<file path="src/rtl/pluse_seq_ctrl.sv">
// CPMG echo-train sequencer: one 90 deg excitation followed by echo_num 180 deg
// refocusing pulses on PLUSE, with tau spacing and an acquisition window per echo.
module pluse_seq_ctrl #(
   parameter int QQ_W   = 16,
   parameter int CNT_W  = 16,
   parameter int TO_CYC = 8
) (
   input  logic             clk_sys,
   input  logic             rst,
   input  logic             start,
   input  logic             abort,
   input  logic [QQ_W-1:0]  t90_len,
   input  logic [QQ_W-1:0]  t180_len,
   input  logic [7:0]       bri_cfg,
   input  logic [CNT_W-1:0] tau,
   input  logic [CNT_W-1:0] echo_num,
   input  logic             pulse_busy,
   output logic             pluse_load,
   output logic             state_start,
   output logic             phase,
   output logic [QQ_W-1:0]  qq_para,
   output logic [7:0]       bri_para,
   output logic             acq_win,
   output logic             busy,
   output logic             done,
   output logic             err,
   output logic [CNT_W-1:0] echo_cnt
);

   localparam int TO_W = $clog2(TO_CYC + 1);

   typedef enum logic [2:0] {
      S_IDLE, S_LOAD, S_FIRE, S_WAIT_HI, S_WAIT_LO, S_DELAY, S_ECHO, S_FIN
   } state_t;

   state_t            state, next_state;
   logic [QQ_W-1:0]   t180_q;
   logic [7:0]        bri_q;
   logic [CNT_W-1:0]  tau_q, num_q;
   logic              is180;
   logic [CNT_W:0]    dly_cnt;
   logic [TO_W-1:0]   to_cnt;
   logic [CNT_W-1:0]  tau_eff;
   logic [CNT_W:0]    tau2;
   logic              cnt_last;

   // tau=0 behaves as tau=1; 2*tau carries into the extra counter bit
   assign tau_eff  = (tau_q == '0) ? CNT_W'(1) : tau_q;
   assign tau2     = {tau_eff, 1'b0};
   assign cnt_last = (dly_cnt <= (CNT_W+1)'(1));

   always_ff @(posedge clk_sys) begin
      if (rst) state <= S_IDLE;
      else     state <= next_state;
   end

   always_comb begin
      // NOTE: default assignment first so no path through this block infers a latch.
      next_state = state;
      case (state)
         S_IDLE:    if (start) next_state = S_LOAD;
         S_LOAD:    next_state = S_FIRE;
         S_FIRE:    next_state = S_WAIT_HI;
         S_WAIT_HI: begin
            if (pulse_busy)                     next_state = S_WAIT_LO;
            else if (to_cnt <= TO_W'(1))        next_state = S_FIN;
         end
         S_WAIT_LO: begin
            if (!pulse_busy) begin
               if (is180)               next_state = S_ECHO;
               else if (num_q == '0)    next_state = S_FIN;
               else                     next_state = S_DELAY;
            end
         end
         S_DELAY:   if (cnt_last) next_state = S_LOAD;
         S_ECHO:    if (cnt_last) next_state = (echo_cnt == num_q) ? S_FIN : S_LOAD;
         S_FIN:     next_state = S_IDLE;
         default:   next_state = S_IDLE;
      endcase
      if (abort) next_state = S_IDLE;
   end

   // Every transition below keys off next_state, so abort suppresses them all.
   always_ff @(posedge clk_sys) begin
      if (rst) begin
         t180_q   <= '0;
         bri_q    <= '0;
         tau_q    <= '0;
         num_q    <= '0;
         is180    <= 1'b0;
         dly_cnt  <= '0;
         to_cnt   <= '0;
         qq_para  <= '0;
         bri_para <= '0;
         phase    <= 1'b0;
         err      <= 1'b0;
         echo_cnt <= '0;
      end else begin
         if (state == S_IDLE && next_state == S_LOAD) begin
            t180_q   <= t180_len;
            bri_q    <= bri_cfg;
            tau_q    <= tau;
            num_q    <= echo_num;
            err      <= 1'b0;
            echo_cnt <= '0;
         end
         if (next_state == S_LOAD) begin
            if (state == S_IDLE) begin
               qq_para  <= t90_len;
               bri_para <= bri_cfg;
               phase    <= 1'b0;
               is180    <= 1'b0;
            end else begin
               qq_para  <= t180_q;
               bri_para <= bri_q;
               phase    <= 1'b1;
               is180    <= 1'b1;
            end
         end
         if (abort) phase <= 1'b0;
         case (state)
            S_FIRE:    to_cnt <= TO_W'(TO_CYC);
            S_WAIT_HI: begin
               if (to_cnt != '0) to_cnt <= to_cnt - TO_W'(1);
               if (next_state == S_FIN) err <= 1'b1;
            end
            S_WAIT_LO: begin
               if (next_state == S_ECHO) begin
                  echo_cnt <= echo_cnt + CNT_W'(1);
                  dly_cnt  <= tau2;
               end else if (next_state == S_DELAY) begin
                  dly_cnt  <= {1'b0, tau_eff};
               end
            end
            S_DELAY, S_ECHO: dly_cnt <= dly_cnt - (CNT_W+1)'(1);
            default: ;
         endcase
      end
   end

   // Strobes decode the state register only, so no input reaches an output combinationally.
   always_comb begin
      pluse_load  = (state == S_LOAD);
      state_start = (state == S_FIRE);
      acq_win     = (state == S_ECHO);
      busy        = (state != S_IDLE) && (state != S_FIN);
      done        = (state == S_FIN) && !err;
   end

endmodule

</file>
<file path="config.mk">
export PLATFORM = asap7
export DESIGN_NAME = pluse_seq_ctrl
export DESIGN_NICKNAME = d
export VERILOG_FILES = /design/src/rtl/pluse_seq_ctrl.sv
export SDC_FILE = /design/constraint.sdc
export NUM_CORES = 1
export LEC_CHECK = 0
export BUFFER_PORTS_ARGS = -buffer_cell BUFx2_ASAP7_75t_R
export CORE_MARGIN = 1
export CORE_UTILIZATION = 40
export CORNER = TC
export CTS_BUF_LIST = BUFx4_ASAP7_75t_R BUFx8_ASAP7_75t_R
export DETAILED_ROUTE_END_ITERATION = 8
export PLACE_DENSITY_LB_ADDON = 0.25
export SYNTH_ARGS = -nofsm -noshare
export SYNTH_HDL_FRONTEND = slang
export SYNTH_SLANG_ARGS = --single-unit
export TNS_END_PERCENT = 50
</file>
<file path="constraint.sdc">
# times in ps, capacitances in fF
create_clock -name clk_sys -period 830 [get_ports clk_sys]
set_input_delay 0 -clock clk_sys [delete_from_list [all_inputs] [get_ports clk_sys]]
set_output_delay 0 -clock clk_sys [all_outputs]
set_load 2 [all_outputs]
</file>
==> results of run 1 <==
power groups by stage:
stage | combinational [mW] | clock [mW] | sequential (mW)
final | 0.0970 | 0.158 | 0.202
after global routing | 0.101 | 0.165 | 0.202
after CTS | 0.0934 | 0.159 | 0.202
after detailed placement | 0.0747 | 0 | 0.208
after global placement | 0.0746 | 0 | 0.208
after floorplan | 0.0622 | 0 | 0.206
logic make-up (layout without fill, tap and decap cells):
group	count (synthesis)	after routing	synth area share (%)
simple gates	236	236	22.0
buf+inv	135	447	8.73
compound gates	249	249	28.7
xor+xnor	24	24	3.94
flops	123	123	36.7
worst paths after layout:
kind	startpoint	end	slack, ps	depth (start not counted)
hold / removal	echo_num[9]	num_q[9]$_SDFFE_PP0P_	4	5
hold reg to reg	dly_cnt[13]$_SDFFE_PP0P_	dly_cnt[13]$_SDFFE_PP0P_	68	1
setup reg to reg	state[2]$_SDFF_PP0_	tau_q[11]$_SDFFE_PP0P_	164	9
setup / recovery	state[2]$_SDFF_PP0_	tau_q[11]$_SDFFE_PP0P_	164	9
tightest hold or removal path: stages:
cell and delay (ps):
BUFx2 15, BUFx2 17, BUFx2 17, OA211x2 29
BUFx2 18
registers in the layout, summed over array words and instances (netlist names), 8 cells and up:
name,cells
dly_cnt,17
echo_cnt,16
num_q,16
qq_para,16
t180_q,16
tau_q,16
bri_para,8
bri_q,8
per-layer routing:
layer | routed length [um] | track usage [%]
M2 | 939 | 21.2
M6 | 0 | 0
M5 | 89 | 2.71
M4 | 170 | 2.47
M3 | 1140 | 18.6
M7 | 0 | 0
area by class of cell:
class / count / share of cell area (%)
multi-input combinational: 509 / 42.5
sequential: 123 / 28.6
timing repair buffer: 343 / 20.0
tap: 114 / 2.65
inverter: 72 / 2.56
clock buffer: 19 / 2.54
clock inverter: 13 / 1.07
what timing repair did:
item / 4_1_cts / 5_1_grt
hold buffers: 197 / 19
setup buffers: 0 / 0
hold endpoints to repair: 99 / 29
cell usage in the layout, fill, tap and decap left out, types with 18 or more instances in the layout:
cell / instances
AND4x1: 24
AO21x1: 80
NAND2x1: 68
OA211x2: 99
BUFx2: 339
INVx1: 69
AND3x1: 33
NOR2x1: 41
XOR2x2: 20
OR3x1: 24
DFFHQNx1: 123
AND2x2: 18
==> flow_summary.toml, run 1 <==
[status]
outcome = "finished with violations"
violations = "max-slew violations"

[placed_design]
portBuffers = 123
place_ws_ps = 239
routabilityCongestion = 0.569
post_dp_cell_area_sq_um = 105
hpwl_mm = 1.51
dp.cells = 945

[cts]
clkLatencyLatePin_ps = 78
cts_max_level = 4
cts-root-buf = "BUFx4"
numCtsBuffers = 17
clkTransAtPathRegs_ps = 18
max-clock-path-buffers = 2
ctsResizeCount = 0
cts_tree = "done"
clkSinkCount = 123

[synthesis]
synth.distinct_cells = 38
synth_common_cells = "DFFHQNx1, OA211x2, AO21x1, INVx1, NAND2x1"
synth_flop_cell = "DFFHQNx1"
synthTopCellsByArea = "DFFHQNx1, OA211x2, AO21x1"
synth-seq-cells = 123
synth_largest_area_cell = "DFFHQNx1"
synth_nets = 844
postSynthCellCount = 767
synth.most_common_cell = "DFFHQNx1"
async_flop_share_pct = 0
yosysWarningCount = 1
syn-cell-area_sq_um = 97.7
synth_top_area_share_pct = 36.7
synth.avg_cell_area_sq_um = 0.127
yosysSeqAreaShare_pct = 36.7

[worst_setup_path]
max_stage_delay_ps = 85
start_kind = "register"
cpMaxStageDelayCell = "DFFHQNx1"
cp_max_fo = 131
cp.arrival_ps = 730
worstPathCellList = "INVx1, AND3x1, AOI211x1, OA211x2, NOR3x1, OR4x1, BUFx6f, OA211x2, BUFx2"
endpoint_kind = "register"
worst-setup-path-type = "register to register"
cp_common_cell = "OA211x2"
crit_family = "simple AND/OR/NAND/NOR gates"
required_ps = 894
path_buf_inv = 3

[sta]
grt_setup_unrepaired = "no"
fin_crit_sh_pct = 80.2
hold_viol = 0
tightest_slew_ps = 428
slew_headroom_pct = -33.7
finalSetupViolCount = 0
holdWs_ps = 4.05
maxSlewViolCount = 95
final.setup.worst_slack_ps = 164
clock_skew_ps = 5.85
timing.fmax_mhz = 1500
tns_ps = 0
layout_min_cycle_time_ps = 666

[pwr]
power.switching_uw = 126
combinationalPowerShare_pct = 21.3
seqPwrFrac_pct = 44.2
internal_power_uw = 330
power_uw = 456
p_per_area_mw_per_mm2 = 3640
p_sw_share_pct = 27.6
leakage_nw = 118
p_clk_share_pct = 34.5
peakVddDrop_mv = 1.45

[cells_and_area]
fillCellCount = 1252
drive_above_1_share_pct = 51.3
seq_area_sq_um = 35.9
multi_input_area_sq_um = 53.3
num-nets-final = 1143
stdcell_count = 1193
final_util_pct = 52.4
design_area_sq_um = 125
antenna_cells = 0
syn_to_final_growth_pct = 28.3

[run]
maxCapViolations = 0

[floorplan]
die_h_um = 17.6
die_area_sq_um = 311
die-width_um = 17.6
rows = 57
pin_count = 124
core_sq_um = 239
start_util_pct = 40.8

[detailed_routing]
drt-wirelength-per-cell_um = 1.96
drt_iter0_markers = 224
routed_wl_mm = 2.34
dr.pass1.iters = 4
vias = 8295
drt.antenna.violating_nets = 0
via_per_inst = 6.95
route.detailed.drc = 0

[global_route]
gr-total-overflow = 0
grt_start_max_net_pins = 132
grt_pass1_wl_mm = 3.70
grt_usage_pct = 9.22
grt_pass1_vias = 7646

[worst_hold_path]
hp-class = "primary input to register"
No activity file was read; power rests on OpenSTA's default activity.
==> run 2: changes to the inputs <==
--- a/config.mk
+++ b/config.mk
@@ -5,6 +5,7 @@
 export SDC_FILE = /design/constraint.sdc
 export NUM_CORES = 1
 export LEC_CHECK = 0
+export ABC_AREA = 1
 export BUFFER_PORTS_ARGS = -buffer_cell BUFx2_ASAP7_75t_R
 export CORE_MARGIN = 1
 export CORE_UTILIZATION = 40
==> constraint.sdc (replaced) <==
# times in ps, capacitances in fF
create_clock -name clk_sys -period 660 [get_ports clk_sys]
set_input_delay 0 -clock clk_sys [delete_from_list [all_inputs] [get_ports clk_sys]]
set_output_delay 0 -clock clk_sys [all_outputs]
set_load 2 [all_outputs]
==> flow_summary.toml, run 2 <==
[status]
outcome = "complete, no violations"

[detailed_routing]
via_per_inst = 6.30
drt_iter0_markers = 97
routed_wl_mm = 2.41
drt-wirelength-per-cell_um = 1.75
drt.antenna.violating_nets = 0
wl_m3_mm = 1.21
wl_m4_um = 159
vias = 8684
drt-m2-wl_um = 949
route.detailed.drc = 0
dr.pass1.iters = 4

[placed_design]
post_dp_cell_area_sq_um = 116
hpwl_mm = 1.56
dp.cells = 1045
routabilityCongestion = 0.568
place_ws_ps = 177
portBuffers = 123

[sta]
grt_setup_unrepaired = "no"
timing.fmax_mhz = 1850
maxSlewViolCount = 0
holdWs_ps = 3.67
clock_skew_ps = 6.20
layout_min_cycle_time_ps = 542
slew_headroom_pct = 25.5
final.setup.worst_slack_ps = 118
tightest_slew_ps = 238
tns_ps = 0
hold_viol = 0
fin_crit_sh_pct = 82.1
finalSetupViolCount = 0

[cts]
clkSinkCount = 123
cts_tree = "done"
numCtsBuffers = 17
clkLatencyLatePin_ps = 79
cts-root-buf = "BUFx4"
max-clock-path-buffers = 2
cts_max_level = 4
clkTransAtPathRegs_ps = 18

[cells_and_area]
num-nets-final = 1322
final_util_pct = 54.1
layout_common_cells = "BUFx2, DFFHQNx1, AOI21x1"
syn_to_final_growth_pct = 33.9
design_area_sq_um = 142
drive_above_1_share_pct = 47.1
largest_reg_flops = 17
antenna_cells = 0
stdcell_count = 1378
final_common_cell = "BUFx2"
max_flop_register = "dly_cnt"

[synthesis]
synth-seq-cells = 123
synth_largest_area_cell = "DFFHQNx1"
yosysSeqAreaShare_pct = 33.7
synth_top_area_share_pct = 33.7
synth_common_cells = "DFFHQNx1, AOI21x1, INVx1, NAND2x1, NOR2x1"
synth.distinct_cells = 36
synth.most_common_cell = "DFFHQNx1"
yosysWarningCount = 1
async_flop_share_pct = 0
synth_flop_cell = "DFFHQNx1"
synthTopCellsByArea = "DFFHQNx1, AOI21x1, NAND2x1"
syn-cell-area_sq_um = 106
synth_nets = 915
synth.avg_cell_area_sq_um = 0.127
postSynthCellCount = 838

[worst_setup_path]
required_ps = 725
cpMaxStageDelayCell = "DFFHQNx1"
path_buf_inv = 3
worstPathCellList = "NOR2x2, NAND2x2, NOR2x2, AOI211x1, AOI21x1, NAND2x1, NOR2x2, NAND2x2, BUFx10, OAI21x1, BUFx2, AOI21x1, BUFx2"
cp.arrival_ps = 607
cp_max_fo = 57
max_stage_delay_ps = 94
reg2reg_depth = 13
r2r_slack_ps = 118
cp_common_cell = "NOR2x2"
reg2reg_from = "state[0]$_SDFF_PP0_"
crit_family = "simple AND/OR/NAND/NOR gates"
worst-setup-path-type = "register to register"
endpoint_kind = "register"
start_kind = "register"
timing.rr.end = "tau_q[3]$_SDFFE_PP0P_"

[floorplan]
die-width_um = 18.3
rows = 60
start_util_pct = 40.4
die_h_um = 18.3
core_sq_um = 263
pin_count = 124
die_area_sq_um = 335

[pwr]
peakVddDrop_mv = 1.78
p_clk_share_pct = 33.7
seqPwrFrac_pct = 42.7
internal_power_uw = 408
leakage_nw = 135
p_per_area_mw_per_mm2 = 4150
power.switching_uw = 183
p_sw_share_pct = 31.0
power_uw = 591
combinationalPowerShare_pct = 23.6

[global_route]
grt_pass1_wl_mm = 3.73
grt_pass1_vias = 7986
grt_usage_pct = 8.43
grt_start_max_net_pins = 58
gr-total-overflow = 0

[run]
maxCapViolations = 0

[worst_hold_path]
hp-class = "primary input to register"
min-delay-start = "rst"
whs_endpoint = "echo_cnt[6]$_SDFF_PP0_"
min_path_cells = 3
## run 2: cell type report
type                       count  area [sq um]
multi-input combinational    570          61.9
sequential                   123          35.9
tap                          120          3.50
timing repair buffer         433          31.8
fill                        1360           121
clock buffer                  17          2.90
clock inverter                15          1.84
inverter                     100          4.55
## run 2: worst max-delay path by stage
stage	startpoint	to	cells past startpoint
5_1_grt	state[0]$_SDFF_PP0_	tau_q[1]$_SDFFE_PP0P_	13
3_3_place_gp	state[2]$_SDFF_PP0_	echo_cnt[0]$_SDFF_PP0_	11
3_5_place_dp	state[0]$_SDFF_PP0_	echo_cnt[0]$_SDFF_PP0_	12
4_1_cts	state[2]$_SDFF_PP0_	qq_para[7]$_SDFFE_PP0P_	12
2_1_floorplan	dly_cnt[2]$_SDFFE_PP0P_	echo_cnt[4]$_SDFF_PP0_	14
6_report	state[0]$_SDFF_PP0_	tau_q[3]$_SDFFE_PP0P_	13
## run 2: power groups by stage
| stage | registers (mW) | clock network, mW | logic (mW) |
|---|---|---|---|
| final | 0.253 | 0.199 | 0.139 |
| after global routing | 0.253 | 0.210 | 0.146 |
| after CTS | 0.253 | 0.203 | 0.130 |
| after global placement | 0.260 | 0 | 0.103 |
| after detailed placement | 0.260 | 0 | 0.103 |
| after floorplan | 0.258 | 0 | 0.0861 |
## run 2: timing repair
item | CTS | global route
hold buffers | 216 | 85
gates resized for setup | 0 | 0
setup buffers | 0 | 0
hold endpoints to repair | 101 | 74
setup endpoints to repair | 0 | 0
## run 2: cell families after synthesis
family	synth area share, %
compound gates	30.6
flops	33.7
simple gates	23.1
xor+xnor	4.58
buf+inv	8.06
## run 2: routing by layer
layer	vias to the layer above	track usage (%)	share of wire [%]
M1	3574	-	-
M2	4678	19.1	39
M3	334	17.0	50
M4	98	2.70	6.6
M5	0	2.30	3.3
M6	0	0	0
M7	-	0	0
## run 2: tightest hold or removal path, cell delays in order
cell and delay, ps:
BUFx2 13, BUFx4 57, AOI21x1 19
==> run 3: changes to the inputs <==
--- a/config.mk
+++ b/config.mk
@@ -5,7 +5,7 @@
 export SDC_FILE = /design/constraint.sdc
 export NUM_CORES = 1
 export LEC_CHECK = 0
-export ABC_AREA = 1
+export ABC_AREA = 0
 export BUFFER_PORTS_ARGS = -buffer_cell BUFx2_ASAP7_75t_R
 export CORE_MARGIN = 1
 export CORE_UTILIZATION = 40
==> constraint.sdc (replaced) <==
# times in ps, capacitances in fF
create_clock -name clk_sys -period 560 [get_ports clk_sys]
set_input_delay 0 -clock clk_sys [delete_from_list [all_inputs] [get_ports clk_sys]]
set_output_delay 0 -clock clk_sys [all_outputs]
set_load 2 [all_outputs]
==> flow_summary.toml, run 3 (same netlist as run 1, synthesis figures left out) <==
[detailed_routing]
drt_iter0_markers = 231
drt-wirelength-per-cell_um = 1.94
routed_wl_mm = 2.37
drt.antenna.violating_nets = 0
via_per_inst = 6.84
vias = 8367
dr.pass1.iters = 4
route.detailed.drc = 0

[floorplan]
die_h_um = 17.6
die-width_um = 17.6
pin_count = 124
start_util_pct = 40.8
core_sq_um = 239
die_area_sq_um = 311
rows = 57

[cts]
max-clock-path-buffers = 2
clkSinkCount = 123
numCtsBuffers = 17
cts_max_level = 4
cts-root-buf = "BUFx4"
clkTransAtPathRegs_ps = 16
cts_tree = "done"
clkLatencyLatePin_ps = 79
ctsResizeCount = 0

[cells_and_area]
final_common_cell = "BUFx2"
antenna_cells = 0
max_flop_register = "dly_cnt"
drive_above_1_share_pct = 52.6
multi_input_area_sq_um = 53.3
num-nets-final = 1173
layout_common_cells = "BUFx2, DFFHQNx1, OA211x2"
syn_to_final_growth_pct = 31.3
fillCellCount = 1249
largest_reg_flops = 17
seq_area_sq_um = 35.9
stdcell_count = 1223

[pwr]
power.switching_uw = 196
p_sw_share_pct = 28.6
seqPwrFrac_pct = 43.6
p_clk_share_pct = 35.3
peakVddDrop_mv = 2.09
p_per_area_mw_per_mm2 = 5340
internal_power_uw = 489
combinationalPowerShare_pct = 21.0
leakage_nw = 121

[worst_setup_path]
r2r_slack_ps = 43
path_buf_inv = 4
cp_max_fo = 94
cp.arrival_ps = 583
worstPathCellList = "INVx2, OR3x2, INVx3, AND4x1, OAI21x1, OR3x1, OR4x1, BUFx10, NAND2x1, OA211x2, BUFx2"
timing.rr.end = "tau_q[15]$_SDFFE_PP0P_"
reg2reg_depth = 11
required_ps = 625
endpoint_kind = "register"
worst-setup-path-type = "register to register"
crit_family = "simple AND/OR/NAND/NOR gates"
max_stage_delay_ps = 85
start_kind = "register"
reg2reg_from = "state[0]$_SDFF_PP0_"
cpMaxStageDelayCell = "DFFHQNx1"

[worst_hold_path]
min-delay-start = "start"
whs_endpoint = "state[0]$_SDFF_PP0_"
min_path_cells = 6
hp-class = "primary input to register"

[sta]
maxSlewViolCount = 0
layout_min_cycle_time_ps = 517
finalSetupViolCount = 0
tns_ps = 0
grt_setup_unrepaired = "no"
fin_crit_sh_pct = 92.4
tightest_slew_ps = 199
hold_viol = 0
clock_skew_ps = 5.51
slew_headroom_pct = 38.0
final.setup.worst_slack_ps = 42.7
timing.fmax_mhz = 1930

[global_route]
grt_pass1_vias = 7635
grt_start_max_net_pins = 95
use_m2_pct = 20.9
gr-total-overflow = 0
grt_usage_pct = 9.15
grtUsagem3_pct = 18.1
grt_pass1_wl_mm = 3.65
use_m4_pct = 2.90
grt.busiest_layer = "M2"

[placed_design]
portBuffers = 123
dp.cells = 954
place_ws_ps = 99.6
routabilityCongestion = 0.581
hpwl_mm = 1.53

[run]
maxCapViolations = 0

[status]
outcome = "complete, no violations"
==> run 3: cell types whose count changed in the layout (fill, tap and decap cells not counted), moves of 20 or more <==
cell / previous run / this run
NAND2x1: 88 / 68
BUFx2: 423 / 360
AOI21x1: 122 / 10
AO21x1: 17 / 80
OA21x2: 50 / 12
INVx1: 91 / 69
AOI22x1: 22 / 0
NOR2x1: 70 / 41
OA211x2: 4 / 99
OAI21x1: 65 / 11
==> run 3: cell type report <==
class / count / share of cell area, %
sequential: 123 / 28.0
tap: 114 / 2.59
clock buffer: 18 / 2.40
multi-input combinational: 509 / 41.6
inverter: 72 / 2.50
clock inverter: 14 / 1.56
timing repair buffer: 373 / 21.4
==> run 3: how the worst max path moves through the flow <==
stage | startpoint | cells past startpoint | to | slack [ps]
detailed placement | state[0]$_SDFF_PP0_ | 10 | echo_cnt[15]$_SDFF_PP0_ | 100
CTS | state[0]$_SDFF_PP0_ | 11 | tau_q[11]$_SDFFE_PP0P_ | 90
global route | state[0]$_SDFF_PP0_ | 11 | tau_q[15]$_SDFFE_PP0P_ | 39
floorplan | echo_cnt[9]$_SDFF_PP0_ | 11 | echo_cnt[7]$_SDFF_PP0_ | 149
global placement | state[0]$_SDFF_PP0_ | 10 | echo_cnt[15]$_SDFF_PP0_ | 98
finish | state[0]$_SDFF_PP0_ | 11 | tau_q[15]$_SDFFE_PP0P_ | 43
==> run 3: tightest hold or removal path, stage by stage <==
cell	delay, ps
BUFx2	15
BUFx2	17
INVx1	9
AOI21x1	13
OA21x2	21
AND2x2	19
==> run 3: power by group through the flow <==
stage               Sequential [mW]  Combinational, mW  Clock, mW
finish                        0.299              0.144      0.242
global route                  0.299              0.150      0.253
CTS                           0.299              0.138      0.243
detailed placement            0.308              0.111          0
global placement              0.308              0.110          0
floorplan                     0.305             0.0922          0
==> run 3: timing repair <==
item / CTS / global route
setup buffers: 0 / 0
hold buffers: 199 / 38
hold endpoints to repair: 101 / 51
==> run 3: metrics by stage <==
step	hold slack, ps	instance area, sq um	power (mW)	util [%]
2_1_floorplan	9.08	97.7	0.397	-
3_3_place_gp	35.7	106	0.418	44.3
3_5_place_dp	35.8	106	0.419	44.3
4_1_cts	-29.5	126	0.681	52.4
5_1_grt	0.0130	128	0.703	53.6
6_report	3.81	128	0.685	53.6
==> run 3: routing by layer <==
layer | wire (um) | vias up | share of wire, %
M7 | 0 | - | 0
M5 | 88 | 0 | 3.7
M3 | 1150 | 424 | 49
M1 | - | 3382 | -
M2 | 926 | 4467 | 39
M6 | 0 | 0 | 0
M4 | 202 | 94 | 8.5
